## src/rtl/serial_magnitude_comparator.sv

```systemverilog
// Digit-serial magnitude comparator.
// Operands are captured on a valid/ready handshake and scanned MSB-first, DIGIT bits
// per cycle, stopping at the first differing digit. Signed compares invert the sign
// bit of both operands at capture (offset binary), so the scan itself is always unsigned.
module serial_magnitude_comparator #(
    parameter int unsigned WIDTH = 16,
    parameter int unsigned DIGIT = 2,
    localparam int unsigned NDIG = WIDTH / DIGIT,
    localparam int unsigned CW   = $clog2(NDIG + 1)
) (
    input  logic             clk,
    input  logic             rst_n,
    input  logic             in_valid,
    output logic             in_ready,
    input  logic [WIDTH-1:0] a,
    input  logic [WIDTH-1:0] b,
    input  logic             signed_mode,
    output logic             out_valid,
    input  logic             out_ready,
    output logic             gt,
    output logic             eq,
    output logic             lt,
    output logic [CW-1:0]    cycles
);

    localparam logic [1:0] StIdle = 2'd0;
    localparam logic [1:0] StScan = 2'd1;
    localparam logic [1:0] StDone = 2'd2;

    logic [1:0]       state_q, state_d;
    logic [WIDTH-1:0] sh_a_q, sh_a_d;
    logic [WIDTH-1:0] sh_b_q, sh_b_d;
    logic [CW-1:0]    cnt_q, cnt_d;
    logic             gt_q, gt_d;
    logic             eq_q, eq_d;
    logic             lt_q, lt_d;
    logic [CW-1:0]    cycles_q, cycles_d;

    logic [DIGIT-1:0] dig_a;
    logic [DIGIT-1:0] dig_b;

    assign dig_a = sh_a_q[WIDTH-1 -: DIGIT];
    assign dig_b = sh_b_q[WIDTH-1 -: DIGIT];

    // Handshake outputs decode directly from state; in_ready is held low during reset.
    assign in_ready  = rst_n && (state_q == StIdle);
    assign out_valid = (state_q == StDone);
    assign gt        = gt_q;
    assign eq        = eq_q;
    assign lt        = lt_q;
    assign cycles    = cycles_q;

    // Next-state: capture, per-digit scan with early exit, result hold.
    always_comb begin
        state_d  = state_q;
        sh_a_d   = sh_a_q;
        sh_b_d   = sh_b_q;
        cnt_d    = cnt_q;
        gt_d     = gt_q;
        eq_d     = eq_q;
        lt_d     = lt_q;
        cycles_d = cycles_q;
        case (state_q)
            StIdle: begin
                if (in_valid) begin
                    sh_a_d = a;
                    sh_b_d = b;
                    // Offset-binary: flipping both sign bits makes unsigned order match signed.
                    if (signed_mode) begin
                        sh_a_d[WIDTH-1] = ~a[WIDTH-1];
                        sh_b_d[WIDTH-1] = ~b[WIDTH-1];
                    end
                    cnt_d   = '0;
                    state_d = StScan;
                end
            end
            StScan: begin
                if (dig_a > dig_b) begin
                    gt_d     = 1'b1;
                    eq_d     = 1'b0;
                    lt_d     = 1'b0;
                    cycles_d = cnt_q + CW'(1);
                    state_d  = StDone;
                end else if (dig_a < dig_b) begin
                    gt_d     = 1'b0;
                    eq_d     = 1'b0;
                    lt_d     = 1'b1;
                    cycles_d = cnt_q + CW'(1);
                    state_d  = StDone;
                end else if (cnt_q == CW'(NDIG - 1)) begin
                    gt_d     = 1'b0;
                    eq_d     = 1'b1;
                    lt_d     = 1'b0;
                    cycles_d = cnt_q + CW'(1);
                    state_d  = StDone;
                end else begin
                    sh_a_d = sh_a_q << DIGIT;
                    sh_b_d = sh_b_q << DIGIT;
                    cnt_d  = cnt_q + CW'(1);
                end
            end
            StDone: begin
                if (out_ready) begin
                    state_d = StIdle;
                end
            end
            default: begin
                state_d = StIdle;
            end
        endcase
    end

    // State registers; reset aborts any transaction in flight and clears the result.
    always_ff @(posedge clk or negedge rst_n) begin
        if (!rst_n) begin
            state_q  <= StIdle;
            sh_a_q   <= '0;
            sh_b_q   <= '0;
            cnt_q    <= '0;
            gt_q     <= 1'b0;
            eq_q     <= 1'b0;
            lt_q     <= 1'b0;
            cycles_q <= '0;
        end else begin
            state_q  <= state_d;
            sh_a_q   <= sh_a_d;
            sh_b_q   <= sh_b_d;
            cnt_q    <= cnt_d;
            gt_q     <= gt_d;
            eq_q     <= eq_d;
            lt_q     <= lt_d;
            cycles_q <= cycles_d;
        end
    end

endmodule

```

## config.mk

```make
export PLATFORM = ihp-sg13g2
export DESIGN_NAME = serial_magnitude_comparator
export DESIGN_NICKNAME = d
export VERILOG_FILES = /design/src/rtl/serial_magnitude_comparator.sv
export SDC_FILE = /design/constraint.sdc
export NUM_CORES = 1
export LEC_CHECK = 0
export ABC_AREA = 1
export BUFFER_PORTS_ARGS = -buffer_cell sg13g2_buf_2
export CAP_MARGIN = 15
export CORE_MARGIN = 20
export CORE_UTILIZATION = 30
export CTS_CLUSTER_SIZE = 8
export DETAILED_ROUTE_END_ITERATION = 7
export GPL_ROUTABILITY_DRIVEN = 0
export SLEW_MARGIN = 10
export SYNTH_ARGS = -nofsm -noshare
export SYNTH_HDL_FRONTEND = slang
export SYNTH_SLANG_ARGS = --single-unit
```

## constraint.sdc

```tcl
create_clock -name clk -period 1.23 [get_ports clk]
set_clock_uncertainty 0.1 [all_clocks]
set_input_delay 0.3075 -clock clk [delete_from_list [all_inputs] [get_ports clk]]
set_output_delay 0.3075 -clock clk [all_outputs]
set_load 0.1 [all_outputs]
```

* After elaboration in Yosys (flattened, before gate mapping)
Cells that the tools add are included.
Storage, ports and cells: bits in registers 45, bits of input ports 37, output and inout bits 9
Cells by class: add/sub/neg operators 1, $lt $le $gt $ge 2, equal/unequal tests 9, multiplexer cells 34, bitwise gates (word level) 2, reductions and logical operators 7
Operator list (count):
- $mux W16 | 8
- $pmux W16 S2 | 2
- $mux W4 | 7
- $mux W1 | 10
- $mux W2 | 5
- $ne A2 B2 Y1 const B | 4
- $pmux W4 S2 | 1
- $pmux W2 S3 | 1
- $reduce_and A5 Y1 | 1
- $add A4 B1 Y4 const B | 1
- $eq A4 B3 Y1 const B | 1
- $ne A4 B4 Y1 const B | 1
- $reduce_and A3 Y1 | 1
- $reduce_bool A3 Y1 | 1
- $eq A2 B1 Y1 const B | 1
- $eq A2 B2 Y1 const B | 1
- $gt A2 B2 Y1 | 1
- $logic_not A2 Y1 | 1
- $lt A2 B2 Y1 | 1
- $ne A2 B1 Y1 const B | 1
- $not A1 Y1 | 2
- $reduce_and A2 Y1 | 1
- $reduce_bool A2 Y1 | 1
- $logic_and A1 B1 Y1 | 1

* Depth between registers and ports, before layout
Gate-level depths: netlist of the first run.
depth after elaboration 5, depth in mapped cells 9, gate-level depth less buffers 8

* Worst setup path before layout of the first run
No wires, ideal clock.
path type flip-flop to flip-flop, start point reg state_q[1], end point reg state_q[1], library setup time 0.122 ns, arrival 1.063 ns, required time 1.008 ns, slack -0.055 ns, cell stages (with the launch flop) 4, path buffers 0, clock period less this slack 1.285 ns, cells stage by stage dfrbpq_1 > nor2b_1 > nand2b_1 > nand2_1
Between the ends: longest elaborated chain between the ends 3, elaborated cells on any way between the ends 8, classes of those cells eq/ne: 5; mux: 1; reduce/logical: 2
Ends and longest elaborated chain:
- start: declaration | line 30 | logic [1:0] state_q, state_d;
- start signal: assignment | line 116 | state_q <= StIdle;
- start signal: assignment | line 125 | state_q <= state_d;
- $eq A2 B2 Y1 (*)
- via out_valid | line 18 | output logic out_valid,
- $ne A2 B1 Y1 (no line)
- $reduce_and A3 Y1 (no line)
The timed path passes the listed nets; every way through them passes the cells marked *. A chain may end at the register's enable or synchronous reset.

* Final worst setup path of the first run
start point reg state_q[1], end point out out_valid
Between the ends: longest elaborated chain between the ends 1
Ends and longest elaborated chain:
- $eq A2 B2 Y1 | line 47 | assign out_valid = (state_q == StDone);
- end: declaration | line 18
No other way between the ends.

==> results of run 1 <==
-- tightest hold or removal path: stages --
cell and delay [ns]:
buf_2 0.06, nand2_1 0.03, nand2_1 0.04
-- cell type report --
class                           instances  area share, %
Sequential cell                        45           42.6
Multi-Input combinational cell        181           36.7
Clock buffer                            9           2.52
Clock inverter                          3          0.315
Timing Repair Buffer                   88           16.3
Inverter                               14           1.61
-- worst max-delay path by stage --
stage                     end  slack [ns]  cells after the start
finish              out_valid        0.05                      2
global route        sh_a_q[3]      -0.005                      8
CTS                  in_ready        0.02                      3
detailed placement  sh_b_q[3]        0.06                      8
global placement    sh_b_q[3]        0.08                      6
floorplan            in_ready        0.17                      1
-- Yosys cell counts (3+ instances only) --
cell type / instances / area (um2)
xnor2_1: 4 / 58.1
buf_8: 4 / 94.3
o21ai_1: 9 / 81.6
mux2_1: 26 / 472
inv_2: 4 / 29.0
buf_16: 3 / 136
buf_2: 4 / 36.3
nand2_1: 47 / 341
nor2_1: 3 / 21.8
dfrbpq_1: 45 / 2200
nand2_2: 47 / 512
buf_4: 3 / 43.5
inv_1: 10 / 54.4
nand3_1: 38 / 345
-- state kept, by name (all words and copies together), names as in the netlist --
register,count
cnt_q,4
eq,1
state_q,2
sh_a_q,16
lt,1
sh_b_q,16
gt,1
cycles,4
-- routing by layer --
layer | GRT usage, % | share of wire [%] | vias up
Metal1 | - | - | 1031
Metal2 | 10.8 | 55 | 784
Metal3 | 7.03 | 45 | 16
Metal4 | 0 | 0.54 | 0
Metal5 | 0 | 0 | -
-- where the power goes --
group          switching (mW)  internal [mW]
clock network           0.335          0.276
logic                    1.45           1.07
registers               0.219           2.90
total                    2.00           4.24
-- stage by stage --
stage               instances  hold WS (ns)
floorplan                 255         0.168
global route              340         0.122
finish                    340         0.142
detailed placement        327         0.182
global placement          327         0.182
CTS                       339         0.132
-- cell families (layout without fill, tap and decap cells) --
kind of cell           count (synthesis)  in the layout  share of synthesized area [%]
AND/OR/NAND/NOR                      141            141                           28.4
flip-flops                            45             45                           49.0
buffers and inverters                 29            114                           8.90
multiplexers                          26             26                           10.5
AO/OA/AOI/OAI                         10             10                           2.01
XOR/XNOR                               4              4                           1.29
-- what timing repair did --
action                     CTS  global route
hold buffers                 0             0
setup buffers                0             1
resized for setup            0             8
setup endpoints to repair    0            24
==> flow_metrics.tcl, run 1 <==
set metrics [dict create \
    worstSetupStartpointType "register" \
    startpoint "state_q[1]" \
    drt_iter0_drc 77 \
    combined_area_of_the_multi_input_logic_cells_um2 1900 \
    drtAntennaViolNets 0 \
    drt-pass1-iter-count 4 \
    ios 46 \
    die-area_um2 26400 \
    static-leakage-power_nw 595 \
    timing.hold.worst.start "a[0]" \
    hold_path_class "in -> reg" \
    chipWidth_um 163 \
    ctsRootBufferMaster "buf_4" \
    timing.final.max_slew_violations 0 \
    dp_worst_setup_slack_ns 0.0600 \
    mapped_cell_area_um2 4500 \
    r2r_slack_ns 0.10 \
    synth-seq-cells 45 \
    mappedNetlistNets 292 \
    critPathMaxStageDelay_ns 0.22 \
    critical-path-slowest-cell "buf_2" \
    dpl-instance-area_um2 5020 \
    hold_endpoint "sh_a_q[0]" \
    max_clock_freq_ghz 0.845 \
    core_um2 14300 \
    post_route_minimum_period_ns 1.18 \
    fp.dieH_um 163 \
    finalCoreUtilization_pct 36.3 \
    overflow 0 \
    maximum_ir_drop_on_the_vdd_rail_mv 24.6 \
    pwr_density_cell_nw_per_um2 1200 \
    crit_required_ns 0.82 \
    tightestPinTransition_ns 0.217 \
    outcome "finished clean" \
    yosys_warnings 1 \
    rsz_0062_raised_after_global_routing "yes" \
    detailedPlacementHpwl_mm 6.41 \
    ys.flop_type "dfrbpq_1" \
    syn_area_per_cell_um2 17.7 \
    fin_nets 376 \
    crit_path_max_fanout 3 \
    grt_first_pass_wirelength_mm 12.7 \
    netlist_instances 255 \
    setup_tns_ns 0 \
    fill_cells 938 \
    wl_metal3_mm 3.63 \
    gr-usage-all-layers_pct 4.34 \
    max_fanout_violation_count 0 \
    worst_path_cell_chain "nor2b_2, buf_2" \
    setup_crit_end_kind "output pin" \
    metal4_wirelength_um 44 \
    io_buffer_count 45 \
    initial_antenna_violation_count 0 \
    grt_pass1_vias 1999 \
    worst-endpoint-arrival_ns 0.78 \
    max_cap_viol_count 0 \
    period_share_pct 96.2 \
    final_setup_fails 0 \
    num_vias 1831 \
    worst_slack_ns 0.0466 \
    final-hold-violation-count 0 \
    grt_start_max_net_pins 9 \
    average_wire_length_per_cell_after_detail_routing_um 23.8 \
    antenna_cells_inserted 0 \
    htree_num_levels 3 \
    vias_per_inst 5.39 \
    reg2reg_depth 10 \
    worstHoldPathCells 3 \
    worst_skew_pair.late_latency_ns 0.23 \
    final_layout_size_suffix_gt1_share_pct 39.1 \
    cts_tree "done" \
    drc 0 \
    cts_buffer_depth 2 \
    final_design_area_no_fill_um2 5190 \
    detail_route.wirelength_mm 8.11 \
    clkSinkCount 45 \
    areaGrowthSynthToFinish_pct 15.2 \
    area.sequential_um2 2210 \
    floorplan.rows 31 \
    final_common_cell "buf_2" \
    timing.rr.end "cnt_q[0]" \
    tap_cells 0 \
    path_clk_slew_ns 0.05 \
    synth_sequential_area_ratio_pct 49.0 \
    design_power_total_mw 6.24 \
    critPathTopFamily "buffers and inverters" \
    critical_path.n_buffers_inverters 1 \
    layout.cells.most_common_list "62 x buf_2, 47 x nand2_1, 47 x nand2_2" \
    relSlewSlack_pct 91.4 \
    timing.setup.critical_path_class "reg -> out" \
    worst_r2r_startpoint "sh_b_q[15]" \
    cts_inserted_buffers 9 \
    initial_core_util_pct 31.5 \
    netlist-cell-type-count 20 \
    metal2Wirelength_mm 4.43 \
]
Power figures use the tool's default switching activity.
==> inputs of run 2 (changes only) <==
- CORE_UTILIZATION: 30 -> 40
==> flow_metrics.tcl, run 2 (same netlist as run 1, synthesis figures left out) <==
set metrics [dict create \
    ctsRootBufferMaster "buf_4" \
    grt_first_pass_wirelength_mm 12.5 \
    timing.hold.worst.start "b[0]" \
    timing.final.max_slew_violations 0 \
    average_wire_length_per_cell_after_detail_routing_um 22.8 \
    finalCoreUtilization_pct 48.5 \
    path_clk_slew_ns 0.04 \
    hold_endpoint "sh_b_q[0]" \
    critical-path-slowest-cell "dfrbpq_1" \
    cts_buffer_depth 2 \
    hold_bufs_inserted_after_cts 0 \
    hold_path_class "in -> reg" \
    die-area_um2 21300 \
    num_vias 1806 \
    grt_start_max_net_pins 9 \
    chipWidth_um 146 \
    crit_path_max_fanout 3 \
    reg2reg_depth 7 \
    final_layout_size_suffix_gt1_share_pct 38.0 \
    design_power_total_mw 6.35 \
    drt_iter0_drc 91 \
    worst_r2r_startpoint "state_q[0]" \
    io_buffer_count 45 \
    grt.metal3_usage_pct 8.13 \
    post_route_minimum_period_ns 1.18 \
    combined_area_of_the_multi_input_logic_cells_um2 1900 \
    worst_path_cell_chain "nor2_1, and2_2, buf_16" \
    overflow 0 \
    drtAntennaViolNets 0 \
    floorplan.rows 27 \
    fp.dieH_um 146 \
    drc 0 \
    gr-usage-all-layers_pct 5.16 \
    worst_skew_pair.late_latency_ns 0.23 \
    grt_pass1_vias 1988 \
    areaGrowthSynthToFinish_pct 16.0 \
    clkSinkCount 45 \
    globalRoutemetal2Util_pct 13.1 \
    worstSetupStartpointType "register" \
    initial_core_util_pct 41.8 \
    area.sequential_um2 2210 \
    outcome "finished clean" \
    hold-worst-slack_ns 0.143 \
    setup_tns_ns 0 \
    layout.cells.most_common_list "51 x buf_2, 47 x nand2_1, 47 x nand2_2" \
    final-hold-violation-count 0 \
    worst-endpoint-arrival_ns 0.77 \
    busiest_layer_in_global_routing "Metal2" \
    static-leakage-power_nw 377 \
    pwr_density_cell_nw_per_um2 1220 \
    initial_antenna_violation_count 0 \
    timing.rr.end "sh_a_q[4]" \
    cts_tree "done" \
    maximum_ir_drop_on_the_vdd_rail_mv 8.75 \
    top_regs "sh_a_q (16), sh_b_q (16)" \
    r2r_slack_ns 0.08 \
    timing.setup.critical_path_class "reg -> out" \
    setup_crit_end_kind "output pin" \
    rsz_0062_raised_after_global_routing "yes" \
    critPathMaxStageDelay_ns 0.20 \
    max_fanout_violation_count 0 \
    fill_cells 651 \
    worstHoldPathCells 3 \
    antenna_cells_inserted 0 \
    period_share_pct 95.7 \
    max_cap_viol_count 0 \
    final_setup_fails 0 \
    detailedPlacementHpwl_mm 5.92 \
    relSlewSlack_pct 90.6 \
    vias_per_inst 5.36 \
    htree_num_levels 3 \
    grt_use_metal4_pct 0 \
    core_um2 10800 \
    crit_required_ns 0.82 \
    fin_nets 373 \
    cts_inserted_buffers 9 \
    drt-pass1-iter-count 4 \
    tightestPinTransition_ns 0.235 \
    detail_route.wirelength_mm 7.68 \
    tap_cells 0 \
    max_clock_freq_ghz 0.849 \
    final_common_cell "buf_2" \
    ios 46 \
]
-- run 2: changes by cell type in the layout (fill, tap and decap cells not counted), sizes merged --
cell / delta
buf: -3
-- run 2: timing repair --
item                       in CTS  in global routing
setup endpoints to repair      12                 42
pin swaps                       0                  0
resized for setup               1                 16
setup buffers                   0                  1
-- run 2: how the worst max path moves through the flow --
| stage | endpoint | start | depth (start not counted) | slack [ns] |
|---|---|---|---|---|
| after floorplan | in_ready | rst_n | 1 | 0.17 |
| after global placement | sh_b_q[15] | sh_a_q[15] | 9 | 0.008 |
| after detailed placement | sh_b_q[3] | sh_a_q[15] | 9 | -0.003 |
| after CTS | sh_b_q[15] | sh_a_q[15] | 9 | -0.005 |
| after global routing | in_ready | state_q[1] | 3 | -0.01 |
| final | in_ready | state_q[1] | 3 | 0.05 |
-- run 2: layer usage --
metal / part of all wire (%) / vias to the layer above / wire [um]
Metal1: - / 1024 / -
Metal2: 57 / 775 / 4350
Metal3: 43 / 7 / 3320
Metal4: 0.22 / 0 / 17
Metal5: 0 / - / 0
-- run 2: critical path, delay by kind of cell (launching register included) --
family                 cells  cell delay [ns]
AND/OR/NAND/NOR            2             0.25
buffers and inverters      1             0.09
flip-flops                 1             0.20
-- run 2: per-stage QoR --
stage	instances	instance area [um2]	setup WS, ns
2_1_floorplan	255	4510	0.170
3_3_place_gp	324	4970	0.00808
3_5_place_dp	324	4970	-0.00250
4_1_cts	336	5130	-0.00528
5_1_grt	337	5220	-0.0141
6_report	337	5220	0.0526
-- run 2: power by group --
part	switching (mW)	internal (mW)
registers	0.228	2.90
clock network	0.324	0.276
logic	1.46	1.16
-- run 2: layout make-up --
cell class / count / area share [%]
timing repair buffer: 85 / 16.9
sequential: 45 / 42.3
multi-input combinational: 181 / 36.4
inverter: 14 / 1.60
clock inverter: 3 / 0.313
clock buffer: 9 / 2.50
==> inputs of run 3 (changes only) <==
--- a/config.mk
+++ b/config.mk
@@ -8,3 +8,3 @@
 export ABC_AREA = 1
-export BUFFER_PORTS_ARGS = -buffer_cell sg13g2_buf_2
+export BUFFER_PORTS_ARGS = -buffer_cell sg13g2_buf_1
 export CAP_MARGIN = 15
--- a/constraint.sdc
+++ b/constraint.sdc
@@ -4,2 +4,2 @@
 set_output_delay 0.3075 -clock clk [all_outputs]
-set_load 0.1 [all_outputs]
+set_load 0.05 [all_outputs]
==> flow_metrics.tcl, run 3 (same netlist as run 1, synthesis figures left out) <==
set metrics [dict create \
    outcome "finished clean" \
    metal2Wirelength_mm 4.14 \
    cts_tree "done" \
    p_int_mw 4.18 \
    io_buffer_count 45 \
    tightestPinTransition_ns 0.237 \
    average_wire_length_per_cell_after_detail_routing_um 22.0 \
    overflow 0 \
    fp.dieH_um 146 \
    startpoint "sh_b_q[15]" \
    worst_r2r_startpoint "sh_b_q[15]" \
    final_common_cell "buf_1" \
    worst_path_cell_chain "inv_2, nand2_2, nand2_1, nor2_2, nand3_1, nand2_2, buf_4, nand2_1, nand2_2" \
    max_fanout_violation_count 0 \
    detail_route.wirelength_mm 7.51 \
    final_setup_fails 0 \
    switching_power_mw 1.77 \
    floorplan.rows 27 \
    areaGrowthSynthToFinish_pct 13.1 \
    proportion_of_power_drawn_by_combinational_gates_pct 37.6 \
    initial_antenna_violation_count 0 \
    critPathTopFamily "simple AND/OR/NAND/NOR gates" \
    ios 46 \
    fin_nets 377 \
    rsz_0062_raised_after_global_routing "yes" \
    place.detailed.instances 326 \
    clkSinkCount 45 \
    static-leakage-power_nw 381 \
    period_share_pct 96.7 \
    htree_num_levels 3 \
    path_clk_slew_ns 0.05 \
    gr-usage-all-layers_pct 5.03 \
    drt-pass1-iter-count 4 \
    critical-path-slowest-cell "dfrbpq_1" \
    finalCoreUtilization_pct 47.2 \
    timing.setup.critical_path_class "reg -> reg" \
    worstSetupPathDepth 9 \
    initial_core_util_pct 41.8 \
    hold_path_class "in -> reg" \
    drtAntennaViolNets 0 \
    antenna_cells_inserted 0 \
    cts_buffer_depth 2 \
    drc 0 \
    clock_power_share_pct 10.2 \
    crit_required_ns 1.25 \
    metal4_wirelength_um 33 \
    top_regs "sh_a_q (16), sh_b_q (16)" \
    critical_path.n_buffers_inverters 2 \
    finalNonFillerCells 341 \
    final_layout_size_suffix_gt1_share_pct 24.9 \
    max_cap_viol_count 0 \
    final-hold-violation-count 0 \
    worstHoldPathCells 3 \
    layout.cells.most_common_list "68 x buf_1, 47 x nand2_1, 47 x nand2_2" \
    timing.final.max_slew_violations 0 \
    drt_iter0_drc 55 \
    relSlewSlack_pct 90.5 \
    max_clock_freq_ghz 0.841 \
    timing.hold.worst.start "b[1]" \
    worst-endpoint-arrival_ns 1.21 \
    grt_pass1_vias 1949 \
    pwr_density_cell_nw_per_um2 1170 \
    ctsRootBufferMaster "buf_4" \
    tap_cells 0 \
    worstSetupStartpointType "register" \
    grt_start_max_net_pins 9 \
    core_um2 10800 \
    reg2reg_depth 9 \
    cts_inserted_buffers 9 \
    wl_metal3_mm 3.34 \
    post_route_minimum_period_ns 1.19 \
    chipWidth_um 146 \
    setup_crit_end_kind "register" \
    detailedPlacementHpwl_mm 5.89 \
    worst_skew_pair.late_latency_ns 0.24 \
    crit_path_max_fanout 8 \
    p_seq_share_pct 52.2 \
    die-area_um2 21300 \
    vias_per_inst 5.27 \
    grt_first_pass_wirelength_mm 12.0 \
    critPathMostFrequentCell "nand2_2" \
    num_vias 1796 \
    critPathMaxStageDelay_ns 0.22 \
    maximum_ir_drop_on_the_vdd_rail_mv 13.3 \
    design_power_total_mw 5.95 \
    hold_bufs_inserted_after_cts 0 \
    p_sw_share_pct 29.7 \
]
-- run 3: changes by cell type in the layout (fill, tap and decap cells not counted), sizes merged --
cell / delta
buf: +4
-- run 3: through the flow --
step / area, um2 / hold WS, ns / worst slack (ns) / setup TNS [ns]
after floorplan: 4500 / 0.168 / 0.172 / 0
after global placement: 4880 / 0.175 / 0.0720 / 0
after detailed placement: 4880 / 0.180 / 0.0538 / 0
after CTS: 5030 / 0.119 / 0.0160 / 0
after global routing: 5090 / 0.111 / -0.0495 / -0.828
final: 5090 / 0.128 / 0.0411 / 0
-- run 3: cell type report --
cell class / count / area, um2
multi-input combinational: 181 / 1900
clock inverter: 3 / 16.3
clock buffer: 9 / 131
timing repair buffer: 89 / 755
inverter: 14 / 83.5
sequential: 45 / 2210
fill: 649 / 5690
-- run 3: worst paths after layout --
kind	end	slack (ns)
min in group asynchronous	sh_b_q[12]	0.39
worst max-delay path	sh_a_q[7]	0.04
worst max register to register	sh_a_q[7]	0.04
worst min-delay path	sh_b_q[1]	0.13
max in group asynchronous	sh_b_q[5]	0.49
worst min register to register	cycles[3]	0.19
-- run 3: worst register-to-register path, delay by kind of cell (launching register included) --
kind | cells | stage delay [ns]
buf+inv | 2 | 0.19
simple gates | 7 | 0.56
flops | 1 | 0.22
-- run 3: routing by layer --
layer	vias up	share of wire (%)	track usage, %
Metal2	753	55	12.5
Metal1	1035	-	-
Metal4	0	0.44	0
Metal3	8	44	8.12
Metal5	-	0	0
-- run 3: what timing repair did --
action,in CTS,in global routing
endpoints found under the hold margin,0,0
resized for setup,0,12
setup buffers,0,3
endpoints found under the setup margin,0,32
-- run 3: power groups by stage --
stage          Clock (mW)  Sequential [mW]  Combinational, mW
6_report            0.607             3.10               2.24
5_1_grt             0.673             3.15               2.48
4_1_cts             0.623             3.10               2.20
3_5_place_dp            0             3.13               2.19
3_3_place_gp            0             3.12               2.17
2_1_floorplan           0             3.23               1.79
